===== src/rtl/mem_block_copier.sv =====
// Block copier driving a single-port RAM: one read cycle and one write cycle per word.
// The copy runs in ascending order; all RAM pins and status outputs are registered.
module mem_block_copier #(
  parameter int p_data_width    = 8,
  parameter int p_address_width = 20,
  parameter int p_len_width     = 20
) (
  input  logic                       i_w_clk,
  input  logic                       i_w_rst_n,
  input  logic                       i_w_start,
  input  logic [p_address_width-1:0] i_w_src,
  input  logic [p_address_width-1:0] i_w_dst,
  input  logic [p_len_width-1:0]     i_w_len,
  output logic                       o_w_busy,
  output logic                       o_w_done,
  output logic [p_len_width-1:0]     o_w_count,
  output logic [p_address_width-1:0] o_w_address,
  output logic [p_data_width-1:0]    o_w_wdata,
  input  logic [p_data_width-1:0]    i_w_rdata,
  output logic                       o_w_we,
  output logic                       o_w_oe
);

  localparam int AW = p_address_width;
  localparam int LW = p_len_width;
  localparam int DW = p_data_width;

  typedef enum logic [1:0] {
    S_IDLE,
    S_READ,
    S_WRITE,
    S_DONE
  } state_t;

  state_t          r_state;
  state_t          w_state_nxt;
  logic [AW-1:0]   r_src;
  logic [AW-1:0]   r_dst;
  logic [LW-1:0]   r_len;
  logic [LW-1:0]   r_idx;
  logic            r_busy;
  logic            r_done;
  logic [LW-1:0]   r_count;
  logic [AW-1:0]   r_address;
  logic [DW-1:0]   r_wdata;
  logic            r_we;
  logic            r_oe;

  logic [AW-1:0]   w_src_nxt;
  logic [AW-1:0]   w_dst_nxt;
  logic [LW-1:0]   w_len_nxt;
  logic [LW-1:0]   w_idx_nxt;
  logic            w_busy_nxt;
  logic            w_done_nxt;
  logic [LW-1:0]   w_count_nxt;
  logic [AW-1:0]   w_address_nxt;
  logic [DW-1:0]   w_wdata_nxt;
  logic            w_we_nxt;
  logic            w_oe_nxt;
  logic [LW-1:0]   w_idx_inc;
  logic            w_last;
  logic            w_len_zero;

  assign w_idx_inc  = r_idx + 1'b1;
  assign w_last     = (w_idx_inc == r_len);
  assign w_len_zero = (i_w_len == '0);

  always_ff @(posedge i_w_clk or negedge i_w_rst_n) begin
    if (!i_w_rst_n) begin
      r_state   <= S_IDLE;
      r_src     <= '0;
      r_dst     <= '0;
      r_len     <= '0;
      r_idx     <= '0;
      r_busy    <= 1'b0;
      r_done    <= 1'b0;
      r_count   <= '0;
      r_address <= '0;
      r_wdata   <= '0;
      r_we      <= 1'b0;
      r_oe      <= 1'b0;
    end else begin
      r_state   <= w_state_nxt;
      r_src     <= w_src_nxt;
      r_dst     <= w_dst_nxt;
      r_len     <= w_len_nxt;
      r_idx     <= w_idx_nxt;
      r_busy    <= w_busy_nxt;
      r_done    <= w_done_nxt;
      r_count   <= w_count_nxt;
      r_address <= w_address_nxt;
      r_wdata   <= w_wdata_nxt;
      r_we      <= w_we_nxt;
      r_oe      <= w_oe_nxt;
    end
  end

  always_comb begin
    w_state_nxt = r_state;
    unique case (r_state)
      S_IDLE: begin
        if (i_w_start) begin
          w_state_nxt = w_len_zero ? S_DONE : S_READ;
        end
      end
      S_READ:  w_state_nxt = S_WRITE;
      S_WRITE: w_state_nxt = w_last ? S_DONE : S_READ;
      S_DONE:  w_state_nxt = S_IDLE;
      default: w_state_nxt = S_IDLE;
    endcase
  end

  // Pins are registered, so they are derived from the state being entered.
  always_comb begin
    w_busy_nxt    = (w_state_nxt == S_READ) || (w_state_nxt == S_WRITE);
    w_done_nxt    = (w_state_nxt == S_DONE);
    w_oe_nxt      = (w_state_nxt == S_READ);
    w_we_nxt      = (w_state_nxt == S_WRITE);
    w_src_nxt     = r_src;
    w_dst_nxt     = r_dst;
    w_len_nxt     = r_len;
    w_idx_nxt     = r_idx;
    w_count_nxt   = r_count;
    w_address_nxt = r_address;
    w_wdata_nxt   = r_wdata;
    unique case (r_state)
      S_IDLE: begin
        if (i_w_start) begin
          w_count_nxt = '0;
          if (!w_len_zero) begin
            w_src_nxt     = i_w_src;
            w_dst_nxt     = i_w_dst;
            w_len_nxt     = i_w_len;
            w_idx_nxt     = '0;
            w_address_nxt = i_w_src;
          end
        end
      end
      S_READ: begin
        w_address_nxt = r_dst + AW'(r_idx);
        w_wdata_nxt   = i_w_rdata;
      end
      S_WRITE: begin
        w_idx_nxt   = w_idx_inc;
        w_count_nxt = r_count + 1'b1;
        if (!w_last) begin
          w_address_nxt = r_src + AW'(w_idx_inc);
        end
      end
      S_DONE: begin
      end
      default: begin
      end
    endcase
  end

  assign o_w_busy    = r_busy;
  assign o_w_done    = r_done;
  assign o_w_count   = r_count;
  assign o_w_address = r_address;
  assign o_w_wdata   = r_wdata;
  assign o_w_we      = r_we;
  assign o_w_oe      = r_oe;

endmodule


===== config.mk =====
export PLATFORM = asap7
export DESIGN_NAME = mem_block_copier
export DESIGN_NICKNAME = d
export VERILOG_FILES = /design/src/rtl/mem_block_copier.sv
export SDC_FILE = /design/constraint.sdc
export NUM_CORES = 1
export LEC_CHECK = 0
export ABC_AREA = 1
export BUFFER_PORTS_ARGS = -buffer_cell BUFx2_ASAP7_75t_R
export CAP_MARGIN = 20
export CORE_MARGIN = 1.5
export CORE_UTILIZATION = 30
export CORNER = TC
export DETAILED_ROUTE_END_ITERATION = 10
export HOLD_SLACK_MARGIN = 8.0
export SYNTH_ARGS = -nofsm -noshare
export SYNTH_HDL_FRONTEND = slang
export SYNTH_SLANG_ARGS = --single-unit

===== constraint.sdc =====
# times in ps, capacitances in fF
create_clock -name i_w_clk -period 537 [get_ports i_w_clk]
set_input_delay 107.4 -clock i_w_clk [delete_from_list [all_inputs] [get_ports i_w_clk]]
set_output_delay 107.4 -clock i_w_clk [all_outputs]
set_load 0.5 [all_outputs]

==> results of run 1 <==
[per-layer routing]
| metal | up-vias | routed length, um | global-route usage |
|---|---|---|---|
| M3 | 474 | 1610 | 0.125 |
| M4 | 105 | 240 | 0.0195 |
| M2 | 5963 | 1540 | 0.167 |
| M1 | 4131 | - | - |
| M6 | 0 | 0 | 0 |
| M7 | - | 0 | 0 |
| M5 | 2 | 143 | 0.0232 |
[layout make-up]
cell class | instances | area, um2 | share of cell area
clock buffers | 21 | 5.96 | 0.0347
multi-input cells | 801 | 83.6 | 0.487
clock inverters | 10 | 0.860 | 0.00501
tie cells | 134 | 5.86 | 0.0341
flip-flops and latches | 134 | 50.8 | 0.296
well taps | 162 | 4.72 | 0.0275
inverters | 189 | 8.33 | 0.0485
repair buffers | 149 | 11.6 | 0.0674
[critical path, stage by stage, from the launching register on]
cell and delay (ps):
DFFASRHQNx1 84, INVx2 32, NAND2x2 24, BUFx3 32
NOR2x1 29, NAND2x1 32, NOR2x1 21, INVx1 15
AOI21x1 13, OAI21x1 15, NOR3x1 18, NAND3x1 17
OAI21x1 23, OAI21x1 21, BUFx6f 39, INVx4 24
NOR2x1 15, AO21x1 16
[cell families after synthesis]
| logic type | after synthesis | synth area share |
|---|---|---|
| AND/OR/NAND/NOR | 416 | 0.268 |
| AO/OA/AOI/OAI | 323 | 0.235 |
| buffers and inverters | 234 | 0.0817 |
| flip-flops | 134 | 0.347 |
| XOR/XNOR | 56 | 0.0617 |
| adder cells (fa/ha/maj) | 6 | 0.00687 |
| other | 1 | 0.000299 |
[repair_timing]
action | CTS | global route
gates resized for setup | 0 | 0
setup endpoints to repair | 0 | 2
setup buffers | 0 | 3
hold buffers | 0 | 0
[how the worst max path moves through the flow]
stage,depth (start not counted),endpoint
final,17,o_w_address[9]
after global routing,17,o_w_address[9]
after CTS,17,o_w_address[9]
after detailed placement,17,o_w_address[9]
after global placement,17,o_w_address[9]
after floorplan,16,o_w_address[14]
[layout by cell type (no fill, tap or decap), drive strengths merged, types with 12 or more instances in the layout]
cell type / n
OAI21: 58
XNOR2: 12
XOR2: 44
AO32: 32
AOI21: 71
TIEHI: 134
DFFASRHQN: 134
INV: 199
OA21: 16
NAND3: 15
AND2: 40
NOR3: 13
BUF: 170
NOR2: 201
AO21: 127
NAND2: 116
[power by group through the flow]
stage / Clock, mW / Combinational (mW) / Sequential [mW]
after global placement: 0 / 0.0268 / 0.222
after detailed placement: 0 / 0.0268 / 0.222
after CTS: 0.392 / 0.0269 / 0.218
final: 0.385 / 0.0266 / 0.218
after floorplan: 0 / 0.00805 / 0.222
after global routing: 0.403 / 0.0290 / 0.218
[registers in the layout, indices dropped and copies added (netlist names), 2 cells and up]
name	count
o_w_address	20
o_w_wdata	8
r_src	20
r_len	20
r_dst	20
r_state	2
r_idx	20
o_w_count	20
==> flow_metrics.py, run 1 <==
metrics = {
    "run_status": {
        "outcome": "completed",
    },
    "sta": {
        "tightest_slew_ps": 295,
        "slew_headroom": 0.0793,
        "tns_ps": 0,
        "rsz0062_at_grt": "no",
        "hold_violations": 0,
        "fin_crit_sh": 0.965,
        "slew_viol_final": 0,
        "fin_skew_ps": 8.09,
        "setup_viol": 0,
        "fin_ws_ps": 18.5,
        "fmax_mhz": 1930,
        "whs_ps": 43.6,
        "min_period_ps": 518,
    },
    "synthesis": {
        "synth_cell_types": 38,
        "postSynthCellCount": 1170,
        "synth.area.top_cells": "DFFASRHQNx1, NOR2x1, AO21x1",
        "synth_top_area_frac": 0.347,
        "yosysTopAreaCell": "DFFASRHQNx1",
        "yosysMostFrequentCell": "NOR2x1",
        "synth_seq_cells": 134,
        "ys.flop_type": "DFFASRHQNx1",
        "netlist_top_cells_count": "NOR2x1, INVx1, DFFASRHQNx1, AO21x1, NAND2x1",
        "syn_area_um2": 146,
        "ys_async_sr_fraction": 1.00,
        "yosysSeqAreaShare": 0.347,
        "yosys_warnings": 1,
        "avgSynthCellArea_um2": 0.125,
    },
    "critical_path": {
        "timing.reg2reg.setup_slack_ps": 19,
        "crit_required_ps": 595,
        "r2r_end": "o_w_address[9]",
        "worstSetupEndpointType": "register",
        "startpoint": "r_idx[2]",
        "crit_arrival_ps": 576,
        "worstPathMaxFanout": 36,
        "reg2reg_from": "r_idx[2]",
        "worst_setup_path_start_kind": "register",
        "rr_worst_depth": 17,
        "path_class": "register to register",
    },
    "floorplan": {
        "dieArea_um2": 629,
        "rows": 81,
        "core-area_um2": 482,
        "die_h_um": 25.1,
        "start_util": 0.304,
        "die_w_um": 25.1,
        "boundaryPins": 123,
    },
    "routing": {
        "vias": 10700,
        "dr.pass1.iters": 4,
        "drcViolationCount": 0,
        "vias_per_cell": 6.67,
        "ant_nets": 0,
        "drt_wl_total_um": 3530,
        "drt-initial-drc-count": 220,
        "wl_per_cell_um": 2.21,
    },
    "pwr": {
        "clockPowerShare": 0.612,
        "power_density_mw_per_mm2": 3670,
        "power_mw": 0.630,
        "p_switching_mw": 0.162,
        "sequentialPowerShare": 0.346,
        "p_int_mw": 0.468,
        "pwr-share-comb": 0.042,
        "power_leakage_nw": 162,
        "switching_share": 0.257,
        "peakVddDrop_mv": 4.71,
    },
    "place": {
        "place_ws_ps": 21.0,
        "hpwl_um": 2880,
        "postPlaceCellArea_um2": 165,
        "gp_routability_congestion": 0.570,
        "io_buffers": 122,
        "place_inst": 1566,
    },
    "layout": {
        "synthToLayoutAreaGrowth_pct": 17.3,
        "nets": 1500,
        "layout-drive-gt1-share": 0.218,
        "diodes": 0,
        "final-instance-count-excl-fill": 1600,
        "stdcell_area_um2": 172,
        "finish.utilization": 0.356,
        "nFillCells": 2416,
    },
    "worst_hold_path": {
        "hold_class": "primary input to async pin",
    },
    "clock_network": {
        "path_clk_slew_ps": 12,
        "cts_made_buffers": 17,
        "clk_path_buf_depth": 2,
        "clock_sinks": 134,
        "cts.root.buffer_cell": "BUFx8",
        "htreeDepth": 4,
        "insertion_delay_ps": 82,
        "cts_tree": "built",
    },
    "global_route": {
        "track_usage": 0.0680,
        "overflow": 0,
        "grt_pass1_wl_um": 5410,
        "grt_max_degree": 75,
        "grt_pass1_vias": 9605,
    },
    "flow_run": {
        "max_cap_viol_count": 0,
    },
}
Power figures use the tool's default switching activity.
==> run 2: changes to the inputs <==
- clock period: 537 -> 670 ps (I/O delays scaled with it)
==> run 2 against run 1 <==
Net effect: clock power shrank 16%; via count grew 0.67%; global-route usage shrank 0.064 points; final cell count shrank 0.88%; sequential power shrank 20%; clock skew grew 6.4 ps; fmax shrank 10%; design area shrank 0.62%; non-clock buffer count shrank 15; sequential cell count is the same; core utilization shrank 0.22 points; worst hold slack gained 19 ps; critical endpoint is now o_w_address[1].
==> flow_metrics.py, run 2 (synthesis results as in run 1) <==
metrics = {
    "worst_hold_path": {
        "holdPathEnd": "o_w_count[18]",
        "hold_class": "register to register",
        "hold_depth": 1,
        "hp-start": "o_w_count[18]",
    },
    "clock_network": {
        "hold_buffers": 0,
        "postCtsSetupRepairBufs": 0,
        "insertion_delay_ps": 87,
        "cts_made_buffers": 17,
        "htreeDepth": 4,
        "clk_path_buf_depth": 2,
        "clock_sinks": 134,
        "cts_resized": 0,
        "path_clk_slew_ps": 13,
        "cts_tree": "built",
        "cts.root.buffer_cell": "BUFx8",
    },
    "routing": {
        "vias_per_cell": 6.78,
        "wl_per_cell_um": 2.21,
        "drt-initial-drc-count": 196,
        "drcViolationCount": 0,
        "vias": 10700,
        "ant_nets": 0,
        "drt_wl_total_um": 3510,
        "dr.pass1.iters": 4,
    },
    "floorplan": {
        "die_w_um": 25.1,
        "boundaryPins": 123,
        "core-area_um2": 482,
        "start_util": 0.304,
        "dieArea_um2": 629,
        "rows": 81,
        "die_h_um": 25.1,
    },
    "layout": {
        "nets": 1485,
        "layout_commonest_cell": "NOR2x1",
        "layout-drive-gt1-share": 0.211,
        "nFillCells": 2425,
        "stdcell_area_um2": 171,
        "diodes": 0,
        "finish.utilization": 0.354,
        "final_cell_mix": "NOR2x1, INVx1, DFFASRHQNx1, TIEHIx1, BUFx2",
        "final-instance-count-excl-fill": 1586,
        "synthToLayoutAreaGrowth_pct": 16.6,
    },
    "critical_path": {
        "path_class": "register to register",
        "crit_arrival_ps": 637,
        "worstPathMaxFanout": 13,
        "timing.reg2reg.setup_slack_ps": 91,
        "max_stage_delay_ps": 98,
        "rr_worst_depth": 14,
        "crit_chain": "NOR2x2 -> NAND2x2 -> NOR2x2 -> NAND2x2 -> NOR2x2 -> NAND2x2 -> XOR2x1 -> XOR2x1 -> NAND2x1 -> OAI21x1 -> OAI21x1 -> BUFx3 -> NOR2x1 -> AO21x1",
        "cpMaxStageDelayCell": "DFFASRHQNx1",
        "worstSetupEndpointType": "register",
        "reg2reg_from": "r_idx[0]",
        "worst_setup_path_start_kind": "register",
        "r2r_end": "o_w_address[1]",
        "crit_required_ps": 729,
    },
    "global_route": {
        "grt_pass1_wl_um": 5320,
        "grt_max_degree": 73,
        "grt_pass1_vias": 9634,
        "overflow": 0,
        "track_usage": 0.0674,
    },
    "pwr": {
        "power_leakage_nw": 159,
        "power_mw": 0.518,
        "power_density_mw_per_mm2": 3040,
        "peakVddDrop_mv": 2.18,
    },
    "place": {
        "hpwl_um": 2850,
        "gp_routability_congestion": 0.582,
        "io_buffers": 122,
        "place_inst": 1554,
        "postPlaceCellArea_um2": 163,
    },
    "sta": {
        "setup_viol": 0,
        "tightest_slew_ps": 232,
        "rsz0062_at_grt": "no",
        "slew_headroom": 0.274,
        "slew_viol_final": 0,
        "hold_violations": 0,
        "min_period_ps": 579,
        "fin_skew_ps": 14.5,
        "fmax_mhz": 1730,
        "fin_crit_sh": 0.864,
        "tns_ps": 0,
    },
    "flow_run": {
        "max_cap_viol_count": 0,
    },
    "run_status": {
        "outcome": "completed",
    },
}
==> run 2: worst max-delay path by stage <==
stage                   from         endpoint  slack [ps]  cells past startpoint
floorplan           r_idx[0]  o_w_address[14]         197                     16
global placement    r_idx[0]   o_w_address[1]         115                     14
detailed placement  r_idx[0]   o_w_address[1]         101                     14
CTS                 r_idx[0]   o_w_address[3]          94                     14
global route        r_idx[0]   o_w_address[3]          71                     14
finish              r_idx[0]   o_w_address[1]          91                     14
==> run 2: cell type report <==
type / count / area [um2] / area share
timing repair buffer: 134 / 10.1 / 0.0595
inverter: 189 / 8.33 / 0.0488
clock buffer: 23 / 6.42 / 0.0376
tie: 134 / 5.86 / 0.0344
sequential: 134 / 50.8 / 0.298
tap: 162 / 4.72 / 0.0277
clock inverter: 9 / 0.773 / 0.00453
multi-input combinational: 801 / 83.6 / 0.490
==> run 2: metal layers <==
| metal | global-route usage | up-vias | wire length, um |
|---|---|---|---|
| M7 | 0 | - | 0 |
| M6 | 0 | 0 | 0 |
| M5 | 0.0253 | 2 | 152 |
| M4 | 0.0224 | 103 | 302 |
| M3 | 0.122 | 534 | 1580 |
| M2 | 0.163 | 6003 | 1470 |
| M1 | - | 4104 | - |
==> run 2: metrics by stage <==
stage,setup WS [ps],hold slack [ps]
2_1_floorplan,197,58.6
3_3_place_gp,115,61.0
3_5_place_dp,101,61.8
4_1_cts,94.0,61.6
5_1_grt,71.2,65.2
6_report,91.4,62.6
==> run 2: power breakdown <==
group | switching, mW | internal [mW]
Sequential | 0.000548 | 0.174
Clock | 0.116 | 0.207
Combinational | 0.0139 | 0.00695
==> run 2: worst max-delay path, delay by kind of cell, from the launching register on <==
kind / cells / cell delay [ps]
AO/OA/AOI/OAI: 3 / 90
flip-flops: 1 / 98
buffers and inverters: 1 / 52
XOR/XNOR: 2 / 64
AND/OR/NAND/NOR: 8 / 235
==> run 3: changes to the inputs <==
- CORE_UTILIZATION: 30 -> 55
- PLACE_DENSITY: default -> 0.77
==> run 3 against run 2 <==
Net effect: global-route usage rose by 3.9 points; clock power fell by 25%; routed wire length fell by 7.7%; core utilization grew 29 points; fmax is 3.5% higher; worst hold slack lost 1.5 ps; critical endpoint is now o_w_address[15]; largest cell class unchanged.
==> flow_metrics.py, run 3 (synthesis results as in run 1) <==
metrics = {
    "run_status": {
        "outcome": "completed",
    },
    "sta": {
        "hold_violations": 0,
        "slew_headroom": 0.321,
        "fin_crit_sh": 0.834,
        "setup_viol": 0,
        "slew_viol_final": 0,
        "tns_ps": 0,
        "rsz0062_at_grt": "no",
        "tightest_slew_ps": 217,
        "min_period_ps": 559,
        "fmax_mhz": 1790,
        "fin_skew_ps": 6.47,
    },
    "critical_path": {
        "worst_setup_path_start_kind": "register",
        "rr_worst_depth": 15,
        "crit_required_ps": 734,
        "worstSetupEndpointType": "register",
        "startpoint": "r_idx[2]",
        "reg2reg_from": "r_idx[2]",
        "worstPathMaxFanout": 13,
        "crit_arrival_ps": 623,
        "critical_path.endpoint": "o_w_address[15]",
        "r2r_end": "o_w_address[15]",
        "timing.reg2reg.setup_slack_ps": 111,
        "path_class": "register to register",
    },
    "clock_network": {
        "clock_sinks": 134,
        "hold_buffers": 0,
        "cts_tree": "built",
        "postCtsSetupRepairBufs": 0,
        "clk_path_buf_depth": 2,
        "path_clk_slew_ps": 17,
        "cts_made_buffers": 17,
        "cts.root.buffer_cell": "BUFx4",
        "insertion_delay_ps": 86,
        "cts_resized": 0,
        "htreeDepth": 4,
    },
    "floorplan": {
        "start_util": 0.565,
        "boundaryPins": 123,
        "core-area_um2": 259,
        "rows": 59,
        "die_h_um": 19.3,
        "dieArea_um2": 373,
        "die_w_um": 19.3,
    },
    "routing": {
        "top_layer": "M5",
        "m4_length_um": 345,
        "drt-initial-drc-count": 328,
        "ant_nets": 0,
        "wl_m3_um": 1530,
        "wl_per_cell_um": 2.10,
        "vias": 10800,
        "vias_per_cell": 6.98,
        "routedLengthm2_um": 1250,
        "drt_wl_total_um": 3240,
        "drcViolationCount": 0,
        "dr.pass1.iters": 4,
    },
    "pwr": {
        "power_density_mw_per_mm2": 2610,
        "peakVddDrop_mv": 1.39,
        "power_leakage_nw": 156,
    },
    "layout": {
        "final_cell_mix": "NOR2x1, INVx1, DFFASRHQNx1, TIEHIx1, BUFx2",
        "synthToLayoutAreaGrowth_pct": 14.5,
        "nFillCells": 1478,
        "layout-drive-gt1-share": 0.211,
        "finish.utilization": 0.647,
        "nets": 1485,
        "diodes": 0,
        "layout_commonest_cell": "NOR2x1",
    },
    "flow_run": {
        "max_cap_viol_count": 0,
    },
    "place": {
        "gp_routability_congestion": 0.607,
        "io_buffers": 122,
        "hpwl_um": 2560,
    },
    "global_route": {
        "track_usage": 0.106,
        "grt_pass1_wl_um": 5060,
        "overflow": 0,
        "grt_max_degree": 84,
        "grt_pass1_vias": 9677,
    },
    "worst_hold_path": {
        "hold_class": "primary input to async pin",
    },
}
run 3: cell types whose count changed in the layout (fill, tap and decap cells not counted), moves of 2 or more:
cell / before / now
BUFx10: 2 / 18
BUFx16f: 16 / 0
BUFx8: 5 / 1
INVx4: 7 / 3
INVx6: 0 / 3
INVx5: 1 / 3
run 3: layout make-up:
| cell class | count | area (um2) | share of cell area |
|---|---|---|---|
| clock buffers | 21 | 4.02 | 0.0240 |
| clock inverters | 11 | 1.30 | 0.00775 |
| inverters | 189 | 8.33 | 0.0497 |
| multi-input cells | 801 | 83.6 | 0.499 |
| flip-flops and latches | 134 | 50.8 | 0.303 |
| well taps | 118 | 3.44 | 0.0205 |
| tie cells | 134 | 5.86 | 0.0350 |
| repair buffers | 134 | 10.2 | 0.0609 |
run 3: worst min-delay path by stage:
| stage | from | endpoint | slack, ps |
|---|---|---|---|
| floorplan | o_w_count[18] | o_w_count[18] | 59 |
| global placement | o_w_count[18] | o_w_count[18] | 60 |
| detailed placement | o_w_count[18] | o_w_count[18] | 62 |
| CTS | o_w_count[18] | o_w_count[18] | 62 |
| global route | i_w_rst_n | r_dst[14] | 56 |
| finish | i_w_rst_n | r_dst[14] | 61 |
run 3: power by group:
| group | internal [mW] | switching (mW) | total [mW] |
|---|---|---|---|
| clock | 0.133 | 0.110 | 0.243 |
| sequential | 0.173 | 0.000514 | 0.174 |
| combinational | 0.00694 | 0.0138 | 0.0208 |
run 3: metal layers:
metal | track usage | vias up
M1 | - | 4102
M2 | 0.264 | 5884
M3 | 0.203 | 698
M4 | 0.0246 | 86
M5 | 0.0279 | 0
M6 | 0 | 0
M7 | 0 | -
run 3: critical path, cell delays in order, from the launching register on:
cell         delay [ps]
DFFASRHQNx1          90
INVx2                35
NAND2x2              43
NOR2x2               38
NAND2x2              32
NOR2x2               23
NAND2x2              26
NAND2x1              23
INVx1                18
AOI21x1              13
NAND2x1              19
OAI21x1              21
OAI21x1              71
BUFx3                45
NOR2x1               14
AOI21x1              13
run 3: through the flow:
step | cells | hold slack (ps) | instance area (um2) | power [mW] | setup WS [ps]
floorplan | 1303 | 58.6 | 152 | 0.185 | 197
global placement | 1510 | 60.1 | 162 | 0.199 | 132
detailed placement | 1510 | 61.8 | 162 | 0.199 | 118
CTS | 1542 | 61.6 | 168 | 0.439 | 116
global route | 1542 | 56.2 | 168 | 0.448 | 89.6
finish | 1542 | 61.1 | 168 | 0.437 | 111
